## config.mk

```make
export PLATFORM = asap7
export DESIGN_NAME = gerador_operandos_somador
export DESIGN_NICKNAME = d
export VERILOG_FILES = /design/src/rtl/somatorio_pkg.sv /design/src/rtl/buffer_operandos.sv /design/src/rtl/gerador_operandos_somador.sv
export SDC_FILE = /design/constraint.sdc
export NUM_CORES = 1
export LEC_CHECK = 0
export ABC_AREA = 1
export ABC_CLOCK_PERIOD_IN_PS = 677
export BUFFER_PORTS_ARGS = -buffer_cell BUFx3_ASAP7_75t_R
export CAP_MARGIN = 20
export CORE_MARGIN = 3
export CORE_UTILIZATION = 55
export CORNER = TC
export CTS_BUF_LIST = BUFx8_ASAP7_75t_R
export DETAILED_ROUTE_END_ITERATION = 16
export GPL_TIMING_DRIVEN = 0
export PLACE_DENSITY = 0.73
export SYNTH_ARGS = -nofsm -noshare
export SYNTH_HDL_FRONTEND = slang
export SYNTH_HIERARCHICAL = 1
export SYNTH_MINIMUM_KEEP_SIZE = 0
export SYNTH_SLANG_ARGS = --single-unit
```

## constraint.sdc

```tcl
# times in ps, capacitances in fF
create_clock -name clk -period 677 [get_ports clk]
set_clock_uncertainty 20 [all_clocks]
set_input_delay 135.4 -clock clk [delete_from_list [all_inputs] [get_ports clk]]
set_output_delay 135.4 -clock clk [all_outputs]
set_load 3 [all_outputs]
```

## src/rtl/somatorio_pkg.sv

```systemverilog
// Shared definitions for the operand generator and the summing state machine.
// Holds the default widths, the generator state encoding and the overflow helper.
// Pure declarations: no logic, no latency, no flow control.
package somatorio_pkg;

  localparam int DEF_WIDTH = 6;
  localparam int DEF_N_OPS = 4;

  typedef enum logic [2:0] {
    S_IDLE  = 3'd0,
    S_START = 3'd1,
    S_FEED  = 3'd2,
    S_WAIT  = 3'd3,
    S_DONE  = 3'd4
  } estado_t;

  // Two's complement add overflow: operands share a sign and the sum does not.
  function automatic logic ovf_soma(input logic [DEF_WIDTH-1:0] a,
                                    input logic [DEF_WIDTH-1:0] b);
    logic [DEF_WIDTH-1:0] s;
    s = a + b;
    return (a[DEF_WIDTH-1] == b[DEF_WIDTH-1]) && (s[DEF_WIDTH-1] != a[DEF_WIDTH-1]);
  endfunction

endpackage

```

## src/rtl/buffer_operandos.sv

```systemverilog
// N_OPS x WIDTH operand register file; write accepted only while the generator is idle.
// Read is combinational (zero latency); write lands at the clock edge.
// No backpressure: writes outside idle are silently dropped.
module buffer_operandos
  import somatorio_pkg::*;
#(
  parameter int WIDTH = DEF_WIDTH,
  parameter int N_OPS = DEF_N_OPS,
  parameter int IDX_W = (N_OPS > 1) ? $clog2(N_OPS) : 1
) (
  input  logic             clk,
  input  logic             reset,
  input  logic             ocioso,
  input  logic             wr_en,
  input  logic [IDX_W-1:0] wr_addr,
  input  logic [WIDTH-1:0] wr_data,
  input  logic [IDX_W-1:0] rd_addr,
  output logic [WIDTH-1:0] rd_data
);

  logic [WIDTH-1:0] mem [N_OPS];

  // Slot storage: cleared by reset, loaded only while the generator is idle.
  always_ff @(posedge clk or posedge reset) begin
    if (reset) begin
      for (int i = 0; i < N_OPS; i++) mem[i] <= '0;
    end else if (ocioso && wr_en) begin
      mem[wr_addr] <= wr_data;
    end
  end

  assign rd_data = mem[rd_addr];

endmodule

```

## src/rtl/gerador_operandos_somador.sv

```systemverilog
// Initiator of the 4-operand summing handshake: pulses inicio, feeds operands, collects soma.
// Latency: go sampled -> done in N_OPS+3 cycles minimum; WAIT bounded by TIMEOUT cycles.
// No backpressure on the host: wr_en and go are ignored while busy.
module gerador_operandos_somador
  import somatorio_pkg::*;
#(
  parameter int WIDTH   = DEF_WIDTH,
  parameter int N_OPS   = DEF_N_OPS,
  parameter int TIMEOUT = 8,
  parameter int IDX_W   = (N_OPS > 1) ? $clog2(N_OPS) : 1
) (
  input  logic             clk,
  input  logic             reset,
  input  logic             wr_en,
  input  logic [IDX_W-1:0] wr_addr,
  input  logic [WIDTH-1:0] wr_data,
  input  logic             go,
  output logic             busy,
  output logic             inicio,
  output logic [WIDTH-1:0] valor,
  input  logic             pronto,
  input  logic [WIDTH-1:0] soma_in,
  input  logic             overflow_in,
  output logic [WIDTH-1:0] resultado,
  output logic             ovf,
  output logic             done,
  output logic             erro,
  output logic             mismatch
);

  localparam int TMR_W = (TIMEOUT > 1) ? $clog2(TIMEOUT) : 1;
  localparam logic [IDX_W-1:0] IDX_LAST = IDX_W'(N_OPS - 1);
  localparam logic [TMR_W-1:0] TMR_LAST = TMR_W'(TIMEOUT - 1);

  estado_t          estado;
  logic [IDX_W-1:0] idx;
  logic [IDX_W-1:0] rd_addr;
  logic [WIDTH-1:0] rd_data;
  logic [TMR_W-1:0] timer;
  logic [WIDTH-1:0] soma_local;
  logic             ocioso;

  assign ocioso = (estado == S_IDLE);
  assign busy   = !ocioso;

  // valor is registered, so the buffer is read one slot ahead of the operand on the wire.
  assign rd_addr = (estado == S_FEED) ? idx + IDX_W'(1) : '0;

  buffer_operandos #(
    .WIDTH (WIDTH),
    .N_OPS (N_OPS),
    .IDX_W (IDX_W)
  ) u_buffer (
    .clk     (clk),
    .reset   (reset),
    .ocioso  (ocioso),
    .wr_en   (wr_en),
    .wr_addr (wr_addr),
    .wr_data (wr_data),
    .rd_addr (rd_addr),
    .rd_data (rd_data)
  );

  // Transaction FSM with registered handshake outputs, timer and local reference sum.
  always_ff @(posedge clk or posedge reset) begin
    if (reset) begin
      estado     <= S_IDLE;
      idx        <= '0;
      timer      <= '0;
      soma_local <= '0;
      inicio     <= 1'b0;
      valor      <= '0;
      done       <= 1'b0;
      resultado  <= '0;
      ovf        <= 1'b0;
      erro       <= 1'b0;
      mismatch   <= 1'b0;
    end else begin
      inicio <= 1'b0;
      done   <= 1'b0;
      case (estado)
        S_IDLE: begin
          valor <= '0;
          if (go) begin
            estado   <= S_START;
            inicio   <= 1'b1;
            erro     <= 1'b0;
            mismatch <= 1'b0;
          end
        end
        S_START: begin
          idx        <= '0;
          soma_local <= '0;
          valor      <= rd_data;
          estado     <= S_FEED;
        end
        S_FEED: begin
          // valor holds buf[idx] this cycle; the sum wraps modulo 2^WIDTH.
          soma_local <= soma_local + valor;
          if (idx == IDX_LAST) begin
            valor  <= '0;
            timer  <= '0;
            estado <= S_WAIT;
          end else begin
            idx   <= idx + IDX_W'(1);
            valor <= rd_data;
          end
        end
        S_WAIT: begin
          if (pronto) begin
            resultado <= soma_in;
            ovf       <= overflow_in;
            mismatch  <= (soma_in != soma_local);
            done      <= 1'b1;
            estado    <= S_DONE;
          end else if (timer == TMR_LAST) begin
            erro   <= 1'b1;
            done   <= 1'b1;
            estado <= S_DONE;
          end else begin
            timer <= timer + TMR_W'(1);
          end
        end
        S_DONE: begin
          estado <= S_IDLE;
        end
        default: begin
          estado <= S_IDLE;
        end
      endcase
    end
  end

endmodule

```

# == Yosys cells after proc, flatten, opt, wreduce, memory -nomap -nowiden ==
# Cells that the tools add are included.
# totals
regBits,55
latch_bits,0
ram_bits,0
romBits,0
output_inout_bits,18
elab_cells,83
n_memories,0
# classes
addsub,3
multipliers,0
div_mod_pow,0
n_lt_le_gt_ge,3
n_eq_ne,14
shift,0
muxes,32
bitwise_logic,2
n_reduce_logical,14
# op_table
op,count
$bwmux 24,1
$mux 6,4
$mux 3,7
$pmux 6 s3,1
$bmux 6 s2,1
$demux 6 s2,1
$ne 2x2->1 const B,6
$pmux 3 s4,1
$pmux 6 s2,1
$mux 1,9
$reduce_and 4->1,2
$add 6x6->6,1
$eq 3x2->1 const B,2
$ge 3x3->1 const B,2
$ne 6x6->1,1
$not 2->3,2
$pmux 3 s2,1
$reduce_and 3->1,2
$reduce_bool 2->1,3
$mux 2,2
$pmux 1 s2,2
$pmux 2 s2,1
$reduce_and 2->1,2
$add 3x1->3 const B,1
11 further kinds,12

# == Longest topological paths before layout ==
# Gate-level depths: netlist (run 1).
# logic_depth
depth_word,8
depth_mapped,10

# == Cells and area by module ==
# The synthesis (run 1) kept the hierarchy.
# by_module_without_submodules
mod,n_inst,cells_per_inst,area_each_um2,seq_area_each_um2
gerador_operandos_somador,1,184,25.894,11.751
buffer_operandos,1,180,24.174,9.098

# == Least setup slack after synthesis (run 1) ==
# Ideal clock, no wire load.
# synth_path
kind,flip-flop to flip-flop
from,register estado[0]
to,register valor[1]
setup_time_ps,21.0
t_arrival_ps,295.5
required_ps,636.0
slack_ps,340.5
stages_incl_launch_ff,11
cell_sequence,DFFASRHQNx1 > NAND2x2 > NOR2x2 > OAI21x1 > INVx1 > OA21x2 > BUFx2 > INVx1 > OA21x2 > AOI21x1 > AO22x1
# synth_between
elab_chain_len,8
word_cells_on_any_way,11
cone_classes,eq/ne: 2; mux: 6; bitwise: 1; reduce/logical: 2
# synth_rtl
item,line,text
"start, declared",gerador_operandos_somador.sv:35,estado_t estado;
"start signal, assigned",gerador_operandos_somador.sv:67,estado <= S_IDLE;
"start signal, assigned",gerador_operandos_somador.sv:85,estado <= S_START;
"start signal, assigned",gerador_operandos_somador.sv:95,estado <= S_FEED;
$eq 3x2->1 (*),gerador_operandos_somador.sv:47,assign rd_addr = (estado == S_FEED) ? idx + IDX_W'(1) : '0;
$mux 2 (*),gerador_operandos_somador.sv:47,
named net rd_addr[1],gerador_operandos_somador.sv:37,logic [IDX_W-1:0] rd_addr;
$not 2->3 (implied by the code) (*),buffer_operandos.sv:32,assign rd_data = mem[rd_addr];
$bmux 6 s2 (*),buffer_operandos.sv:32,
$mux 6 (implied by the code) (*) (2 in series),buffer_operandos.sv:32,
named net rd_data[1],gerador_operandos_somador.sv:38,logic [WIDTH-1:0] rd_data;
$mux 6,gerador_operandos_somador.sv:100,if (idx == IDX_LAST) begin
$pmux 6 s3 (*),gerador_operandos_somador.sv:81,case (estado)
"end signal, assigned",gerador_operandos_somador.sv:94,valor <= rd_data;
"end signal, assigned",gerador_operandos_somador.sv:106,valor <= rd_data;
"end, declared",gerador_operandos_somador.sv:20,"output logic [WIDTH-1:0] valor,"
# The timed path passes the listed nets; every way through them passes the cells marked *. The select of a mux whose other input is x is not followed.
# A chain may end at the register's enable or synchronous reset.

# == Worst setup path in the final report (run 1) ==
# layout_path
from,register estado[1]
to,output busy
# layout_between
elab_chain_len,2
# layout_rtl
item,line,text
$logic_not 3->1,gerador_operandos_somador.sv:43,assign ocioso = (estado == S_IDLE);
named net ocioso,gerador_operandos_somador.sv:41,logic ocioso;
$logic_not 1->1,gerador_operandos_somador.sv:44,assign busy = !ocioso;
"end, declared",gerador_operandos_somador.sv:18,"output logic busy,"
# The timed path passes the listed nets, and every way through them passes these cells.

==> metrics.csv, run 1 <==
metric,value,unit
cts.sinks,55,
grt-ovfl-total,0,
insertion_delay,50,ps
cts_root_buf,BUFx8,
core_region_area,87.2,um2
async_reset_ff_frac,1.00,
wl_m3,474,um
synth_most_common_cell,INVx1,
nets,481,
required,522,ps
outcome,"complete, no violations",
worstPathMaxFanout,5,
start_kind,flop,
grt_pass1_vias,3020,
finalHoldViolCount,0,
drv_cap,0,
clk_path_buf_depth,2,
hold_slack,38.4,ps
clk_pin_slew,21,ps
hold_class,reg -> reg,
rsz0062_at_grt,false,
drc_errors,0,
gp_congestion,0.532,
power_leakage,37.7,nW
path_class,reg -> out,
grt_max_degree,32,
post-route-min-period,383,ps
synth_top_area_frac,0.416,
portBuffers,36,
diodes,0,
instances_no_fill,529,
routed_wirelength,907,um
syn_inst,364,
vias,3214,
slew_headroom,0.163,
die_h,15.5,um
synth_ff_type,DFFASRHQNx1,
dr_wl_m4,65,um
post_cts_resized,0,
critPathCaptureType,output pin,
dieArea,242,um2
worstMarginPinSlew,268,ps
drive_above_1_share,0.226,
routedWlPerCell,1.71,um
post-place-ws,312,ps
die_w,15.5,um
finalCritPeriodShare,0.566,
htreeDepth,2,
tritoncts,built,
first_pass_iters,2,
synth_area_leaders,"DFFASRHQNx1, OAI21x1, NAND2x1",
p_per_area,9300,nW/um2
wl_m2,350,um
via_per_inst,6.08,
cts_hold_buf,0,
synthToLayoutAreaGrowth,17.1,%
synth_cell_types,29,
slew_viol_final,0,
num_rows,34,
finalSetupTns,0,ps
drtAntennaViolNets,0,
yosysTopAreaCell,DFFASRHQNx1,
io_pins,38,
placed_cells,521,
synth_area,50.1,um2
fin_ws,294,ps
cp.arrival,228,ps
clock.fmax,2.61,GHz
yosysSeqAreaShare,0.416,
grt_util_all_layers,0.0458,
yosys_warnings,33,
yosys-top-cells-count,"INVx1, DFFASRHQNx1, OAI21x1",
cts_buffers,5,
synth-seq-cells,55,
initial_core_util,0.574,
peakVddDrop,2.78,mV
setup_viol,0,
place_hpwl,741,um
synth_area_per_cell,0.138,um2
grt_pass1_wl,1470,um
drt_iter0_markers,31,
postCtsSetupRepairBufs,0,
routing by layer:
layer | vias to the layer above | part of all wire | track usage
M6 | 0 | 0 | 0
M1 | 1273 | - | -
M4 | 14 | 0.072 | 0.0167
M7 | - | 0 | 0
M5 | 0 | 0.018 | 0.00960
M3 | 107 | 0.52 | 0.100
M2 | 1820 | 0.39 | 0.0937
metrics by stage:
| stage | area [um2] | utilization | power, W |
|---|---|---|---|
| floorplan | 52.4 | - | 0.000439 |
| global placement | 57.5 | 0.659 | 0.000486 |
| detailed placement | 57.5 | 0.659 | 0.000490 |
| CTS | 58.6 | 0.672 | 0.000549 |
| global route | 58.6 | 0.672 | 0.000569 |
| finish | 58.6 | 0.672 | 0.000545 |
worst paths after layout:
| check | startpoint | to | slack, ps | cells after the start |
|---|---|---|---|---|
| min in group asynchronous | reset | u_buffer/mem[10] | 113 | 2 |
| worst max register to register | estado[2] | valor[4] | 304 | 10 |
| worst min register to register | erro | erro | 38 | 1 |
| max in group asynchronous | reset | valor[4] | 462 | 2 |
| worst min-delay path | erro | erro | 38 | 1 |
| worst max-delay path | estado[1] | busy | 294 | 4 |
kinds of logic (layout without fill, tap and decap cells):
kind of cell	after synthesis	in the layout	synth area share
adder cells (fa/ha/maj)	2	2	0.00670
flip-flops	55	55	0.416
AND/OR/NAND/NOR	113	113	0.234
other	2	55	0.00175
AO/OA/AOI/OAI	91	91	0.205
buffers and inverters	87	131	0.0914
XOR/XNOR	14	14	0.0448
state kept, by name, indices dropped and copies added, names as in the netlist:
| signal | flops |
|---|---|
| done | 1 |
| erro | 1 |
| estado | 3 |
| idx | 2 |
| inicio | 1 |
| mismatch | 1 |
| ovf | 1 |
| resultado | 6 |
| soma_local | 6 |
| timer | 3 |
| u_buffer/mem | 24 |
| valor | 6 |
placed cells by master (no fill, tap or decap), drive strengths merged:
cell type  Yosys  routed
AOI21         11      11
FA             1       1
NOR2          28      28
AO22           6       6
AO32           1       1
TIEHI          2      55
XNOR2         10      10
INV           75      78
AND2           8       8
XOR2           4       4
DFFASRHQN     55      55
OR2            3       3
NAND3         18      18
AND3           8       8
OA21           9       9
OAI21         45      45
BUF           12      53
AO21          15      15
OAI22          4       4
MAJ            1       1
OR3            6       6
NAND2         42      42
worst max-delay path, stage by stage (launching register included):
cell and delay, ps:
DFFASRHQNx1 74, INVx1 32, NOR2x1 34, INVx1 16
BUFx3 22
final cells by class:
type / instances / area, um2
Clock inverter: 3 / 0.233
Inverter: 75 / 3.35
Tap cell: 68 / 1.98
Buffer: 12 / 1.22
Sequential cell: 55 / 20.8
Clock buffer: 5 / 0.875
Fill cell: 508 / 28.6
Tie cell: 55 / 2.41
Multi-Input combinational cell: 220 / 24.6
Timing Repair Buffer: 36 / 3.15
where the power goes:
group / switching [W] / total, W / internal (W)
clock network: 0.0000326 / 0.0000599 / 0.0000273
logic: 0.000177 / 0.000307 / 0.000130
registers: 0.0000307 / 0.000178 / 0.000148
total: 0.000240 / 0.000545 / 0.000305
Note: power is estimated with default switching activity, not from simulation.
==> run 2: changes to the inputs <==
Settings changed: ABC_CLOCK_PERIOD_IN_PS 677 to 330, PLACE_DENSITY 0.73 to 0.76.
Clock period 677 ps to 330 ps, I/O delays scaled along.
==> run 2 against run 1 <==
  * Critical path depth is the same
  * Utilization up 0.43 points
  * Sequential power rose by 110%
  * Routed wire length fell by 0.55%
  * Via count barely moved
==> metrics.csv, run 2 (same netlist as run 1, synthesis figures left out) <==
metric,value,unit,change
p_per_area,19100,nW/um2,was 9300 nW/um2
grt_max_degree,32,,unchanged
required,244,ps,was 522 ps
vias,3213,,was 3214
place_hpwl,741,um,about the same
regMostFlops,u_buffer/mem,,unchanged
r2r_cells,8,,was 10
drive_above_1_share,0.234,,was 0.226
drt_iter0_markers,58,,was 31
holdCritStartpoint,go,,was erro
hold_slack,15.8,ps,was 38.4 ps
cts_buffers,5,,unchanged
post-route-min-period,319,ps,
grt_util_all_layers,0.0458,,about the same
worstMarginPinSlew,260,ps,was 268 ps
wl_m2,346,um,was 350 um
dieArea,242,um2,unchanged
start_kind,flop,,unchanged
grt_pass1_vias,2993,,was 3020
critPathCaptureType,output pin,,unchanged
num_rows,34,,unchanged
final_common_cell,INVx1,,unchanged
die_w,15.5,um,unchanged
grt_pass1_wl,1480,um,was 1470 um
r2r_start,estado[2],,unchanged
htreeDepth,2,,unchanged
final_cell_mix,"INVx1, DFFASRHQNx1, TIEHIx1",,unchanged
clk_pin_slew,20,ps,was 21 ps
die_h,15.5,um,unchanged
slew_headroom,0.189,,was 0.163
wl_m3,461,um,was 474 um
outcome,"complete, no violations",,unchanged
path_class,reg -> out,,unchanged
first_pass_iters,2,,unchanged
drc_errors,0,,unchanged
nets,485,,was 481
clk_path_buf_depth,2,,unchanged
io_pins,38,,unchanged
finalSetupTns,0,ps,unchanged
portBuffers,36,,unchanged
cts_root_buf,BUFx8,,unchanged
routedWlPerCell,1.69,um,was 1.71 um
cp.arrival,233,ps,was 228 ps
top_layer,M5,,unchanged
core_region_area,87.2,um2,unchanged
setup_viol,0,,unchanged
diodes,0,,unchanged
post_cts_resized,0,,unchanged
insertion_delay,51,ps,was 50 ps
gp_congestion,0.535,,was 0.532
hold_class,in -> reg,,was reg -> reg
peakVddDrop,6.64,mV,was 2.78 mV
largest_register_ffs,24,,unchanged
via_per_inst,6.03,,was 6.08
routed_wirelength,902,um,was 907 um
power,0.00113,W,was 0.000545 W
hold_end,inicio,,was erro
clock.fmax,3.13,GHz,
drtAntennaViolNets,0,,unchanged
finalCritPeriodShare,0.967,,
slew_viol_final,0,,unchanged
grt-ovfl-total,0,,unchanged
tritoncts,built,,unchanged
finalHoldViolCount,0,,unchanged
min_path_cells,2,,was 1
initial_core_util,0.574,,unchanged
reg2reg_to,valor[2],,was valor[4]
startpoint,estado[1],,unchanged
cts.sinks,55,,unchanged
synthToLayoutAreaGrowth,17.9,%,was 17.1%
dr_wl_m4,78,um,was 65 um
drv_cap,0,,unchanged
power_leakage,38.3,nW,was 37.7 nW
fill_cells,493,,was 508
reg2reg_slack,17,ps,was 304 ps
worstPathMaxFanout,5,,unchanged
[run 2: final cells by class]
| cell class | count | area, um2 | area share |
|---|---|---|---|
| Buffer | 11 | 1.15 | 0.0195 |
| Clock buffer | 5 | 0.875 | 0.0148 |
| Clock inverter | 3 | 0.233 | 0.00395 |
| Inverter | 75 | 3.37 | 0.0571 |
| Multi-Input combinational cell | 220 | 24.6 | 0.416 |
| Sequential cell | 55 | 20.8 | 0.353 |
| Tap cell | 68 | 1.98 | 0.0336 |
| Tie cell | 55 | 2.41 | 0.0408 |
| Timing Repair Buffer | 41 | 3.59 | 0.0608 |
[run 2: worst max path at each step]
stage	endpoint
2_1_floorplan	valor[1]
3_3_place_gp	valor[0]
3_5_place_dp	valor[2]
4_1_cts	valor[2]
5_1_grt	busy
6_report	busy
[run 2: critical path: stages (launching register included)]
cell and delay, ps:
DFFASRHQNx1 75, INVx1 33, NOR2x1 36, INVx1 16, BUFx3 22
[run 2: what timing repair did]
| item | CTS | global route |
|---|---|---|
| setup buffers | 2 | 3 |
| endpoints found under the setup margin | 6 | 6 |
| hold buffers | 0 | 0 |
[run 2: per-stage QoR]
step                instances  setup slack (ps)  cell area, um2   util
detailed placement        521             -19.3            57.5  0.659
finish                    533              11.0            59.0  0.676
floorplan                 417              2.68            52.4      -
CTS                       530              2.40            58.7  0.673
global route              533            -0.173            59.0  0.676
global placement          521             -17.3            57.5  0.659
[run 2: per-layer routing]
metal	GRT usage	up-vias
M7	0	-
M6	0	0
M5	0.00879	0
M4	0.0192	15
M3	0.0961	128
M2	0.0967	1789
M1	-	1281
[run 2: where the power goes]
group	switching, W	total (W)	internal (W)	leakage, nW
sequential	0.0000619	0.000365	0.000303	8.99
clock	0.0000665	0.000122	0.0000557	1.45
combinational	0.000365	0.000641	0.000277	27.8
total	0.000493	0.00113	0.000636	38.3
==> run 3: changes to the inputs <==
Settings changed: BUFFER_PORTS_ARGS -buffer_cell BUFx3_ASAP7_75t_R to -buffer_cell BUFx4_ASAP7_75t_R.
==> run 3 against run 2 <==
  * Largest power group unchanged
  * Register-to-register slack got worse by 5 ps
  * Critical endpoint is now valor[1]
  * Via count rose by 0.34%
  * Count of clock-buffer cells in the layout up 2
  * Critical path depth rose by 4
  * Sequential share of layout area fell by 0.49 points
  * Combinational power rose by 2%
==> metrics.csv, run 3 (same netlist as run 1, synthesis figures left out) <==
metric,value,unit,change
outcome,"complete, no violations",,unchanged
dr_wl_m4,71,um,was 78 um
diodes,0,,unchanged
seqCellArea,20.8,um2,unchanged
dieArea,242,um2,unchanged
first_pass_iters,4,,was 2
die_w,15.5,um,unchanged
drv_cap,0,,unchanged
drt_iter0_markers,78,,was 58
netSwitchingPower,0.000491,W,was 0.000493 W
worstPathMaxFanout,10,,was 5
cts.sinks,55,,unchanged
cts_buffers,5,,unchanged
power_frac_seq,0.317,,was 0.324
routed_wirelength,921,um,was 902 um
grt_pass1_wl,1520,um,was 1480 um
num_rows,34,,unchanged
start_kind,flop,,unchanged
routedWlPerCell,1.72,um,was 1.69 um
p_per_area,19300,nW/um2,was 19100 nW/um2
initial_core_util,0.574,,unchanged
grt-ovfl-total,0,,unchanged
core_region_area,87.2,um2,unchanged
place_hpwl,753,um,was 741 um
post-route-min-period,318,ps,was 319 ps
final_cell_mix,"INVx1, DFFASRHQNx1, TIEHIx1",,unchanged
required,342,ps,was 244 ps
finalSetupTns,0,ps,unchanged
rsz0062_at_grt,false,,
critPathCaptureType,flop,,was output pin
path_class,reg -> reg,,was reg -> out
drc_errors,0,,unchanged
regMostFlops,u_buffer/mem,,unchanged
io_pins,38,,unchanged
clkPwrFrac,0.116,,was 0.108
slew_headroom,0.169,,was 0.189
drtAntennaViolNets,0,,unchanged
gp_congestion,0.535,,about the same
final_common_cell,INVx1,,unchanged
grt_max_degree,32,,unchanged
p_comb_frac,0.567,,was 0.568
nets,486,,was 485
worstMarginPinSlew,266,ps,was 260 ps
setup_viol,0,,unchanged
hold_slack,24.4,ps,was 15.8 ps
clock.fmax,3.14,GHz,was 3.13 GHz
clk_path_buf_depth,2,,unchanged
die_h,15.5,um,unchanged
synthToLayoutAreaGrowth,19.5,%,was 17.9%
vias,3224,,was 3213
drive_above_1_share,0.236,,was 0.234
post-place-ws,-20.7,ps,was -19.3 ps
p_int,0.000663,W,was 0.000636 W
final_core_util,0.686,,was 0.676
switching_share,0.426,,was 0.437
fill_cells,484,,was 493
finalCritPeriodShare,0.965,,was 0.967
finalHoldViolCount,0,,unchanged
wl_m3,488,um,was 461 um
grt_pass1_vias,3051,,was 2993
grt_util_all_layers,0.0470,,was 0.0458
wl_m2,346,um,unchanged
fin_ws,11.7,ps,was 11.0 ps
multiInputGateArea,24.6,um2,about the same
cts_root_buf,BUFx8,,unchanged
slew_viol_final,0,,unchanged
power_leakage,39.4,nW,was 38.3 nW
portBuffers,36,,unchanged
clk_pin_slew,20,ps,about the same
hold_class,in -> reg,,unchanged
htreeDepth,2,,unchanged
cp.arrival,330,ps,was 233 ps
peakVddDrop,6.05,mV,was 6.64 mV
insertion_delay,50,ps,was 51 ps
largest_register_ffs,24,,unchanged
tritoncts,built,,unchanged
via_per_inst,6.04,,was 6.03
## run 3: cell types whose count changed in the layout (fill, tap and decap cells not counted), sizes merged
| cell | delta |
|---|---|
| BUF | +3 |
| INV | -2 |
## run 3: repair_timing
action / in CTS / in global routing
hold buffers: 0 / 0
gates resized for setup: 0 / 1
setup endpoints to repair: 6 / 6
setup buffers: 3 / 3
## run 3: per-layer routing
metal	GRT usage	vias up	share of wire
M1	-	1283	-
M2	0.0985	1829	0.38
M7	0	-	0
M6	0	0	0
M3	0.100	97	0.53
M5	0.00928	0	0.016
M4	0.0183	15	0.077
## run 3: cell type report
| type | count | share of cell area |
|---|---|---|
| multi-input cells | 220 | 0.411 |
| clock inverters | 1 | 0.000731 |
| inverters | 75 | 0.0563 |
| flip-flops and latches | 55 | 0.348 |
| clock buffers | 7 | 0.0205 |
| tie cells | 55 | 0.0402 |
| plain buffers | 11 | 0.0192 |
| well taps | 68 | 0.0331 |
| repair buffers | 42 | 0.0702 |
## run 3: path summary, 6_finish.rpt
check / from / to / slack, ps / cells past startpoint
hold / removal: go / inicio / 24 / 2
setup / recovery: estado[2] / valor[1] / 12 / 8
hold reg to reg: erro / erro / 37 / 1
min in group asynchronous: reset / u_buffer/mem[10] / 51 / 2
setup reg to reg: estado[2] / valor[1] / 12 / 8
max in group asynchronous: reset / valor[2] / 175 / 2
## run 3: worst max-delay path, stage by stage, from the launching register on
cell	delay, ps
DFFASRHQNx1	73
NAND2x2	30
NOR2x2	22
AND2x2	27
BUFx3	29
BUFx3	34
OA21x2	29
AOI21x1	11
AO22x1	23
## run 3: power by group through the flow
stage / Combinational, W / Clock [W] / Sequential [W]
after CTS: 0.000648 / 0.000135 / 0.000367
after floorplan: 0.000538 / 0 / 0.000363
final: 0.000654 / 0.000134 / 0.000366
after detailed placement: 0.000638 / 0 / 0.000373
after global placement: 0.000631 / 0 / 0.000371
after global routing: 0.000692 / 0.000141 / 0.000371
## run 3: per-stage QoR
stage / cell area, um2 / std cells / total power [W]
finish: 59.8 / 534 / 0.00115
global route: 59.8 / 534 / 0.00120
CTS: 59.5 / 531 / 0.00115
detailed placement: 58.1 / 521 / 0.00101
global placement: 58.1 / 521 / 0.00100
floorplan: 52.4 / 417 / 0.000901
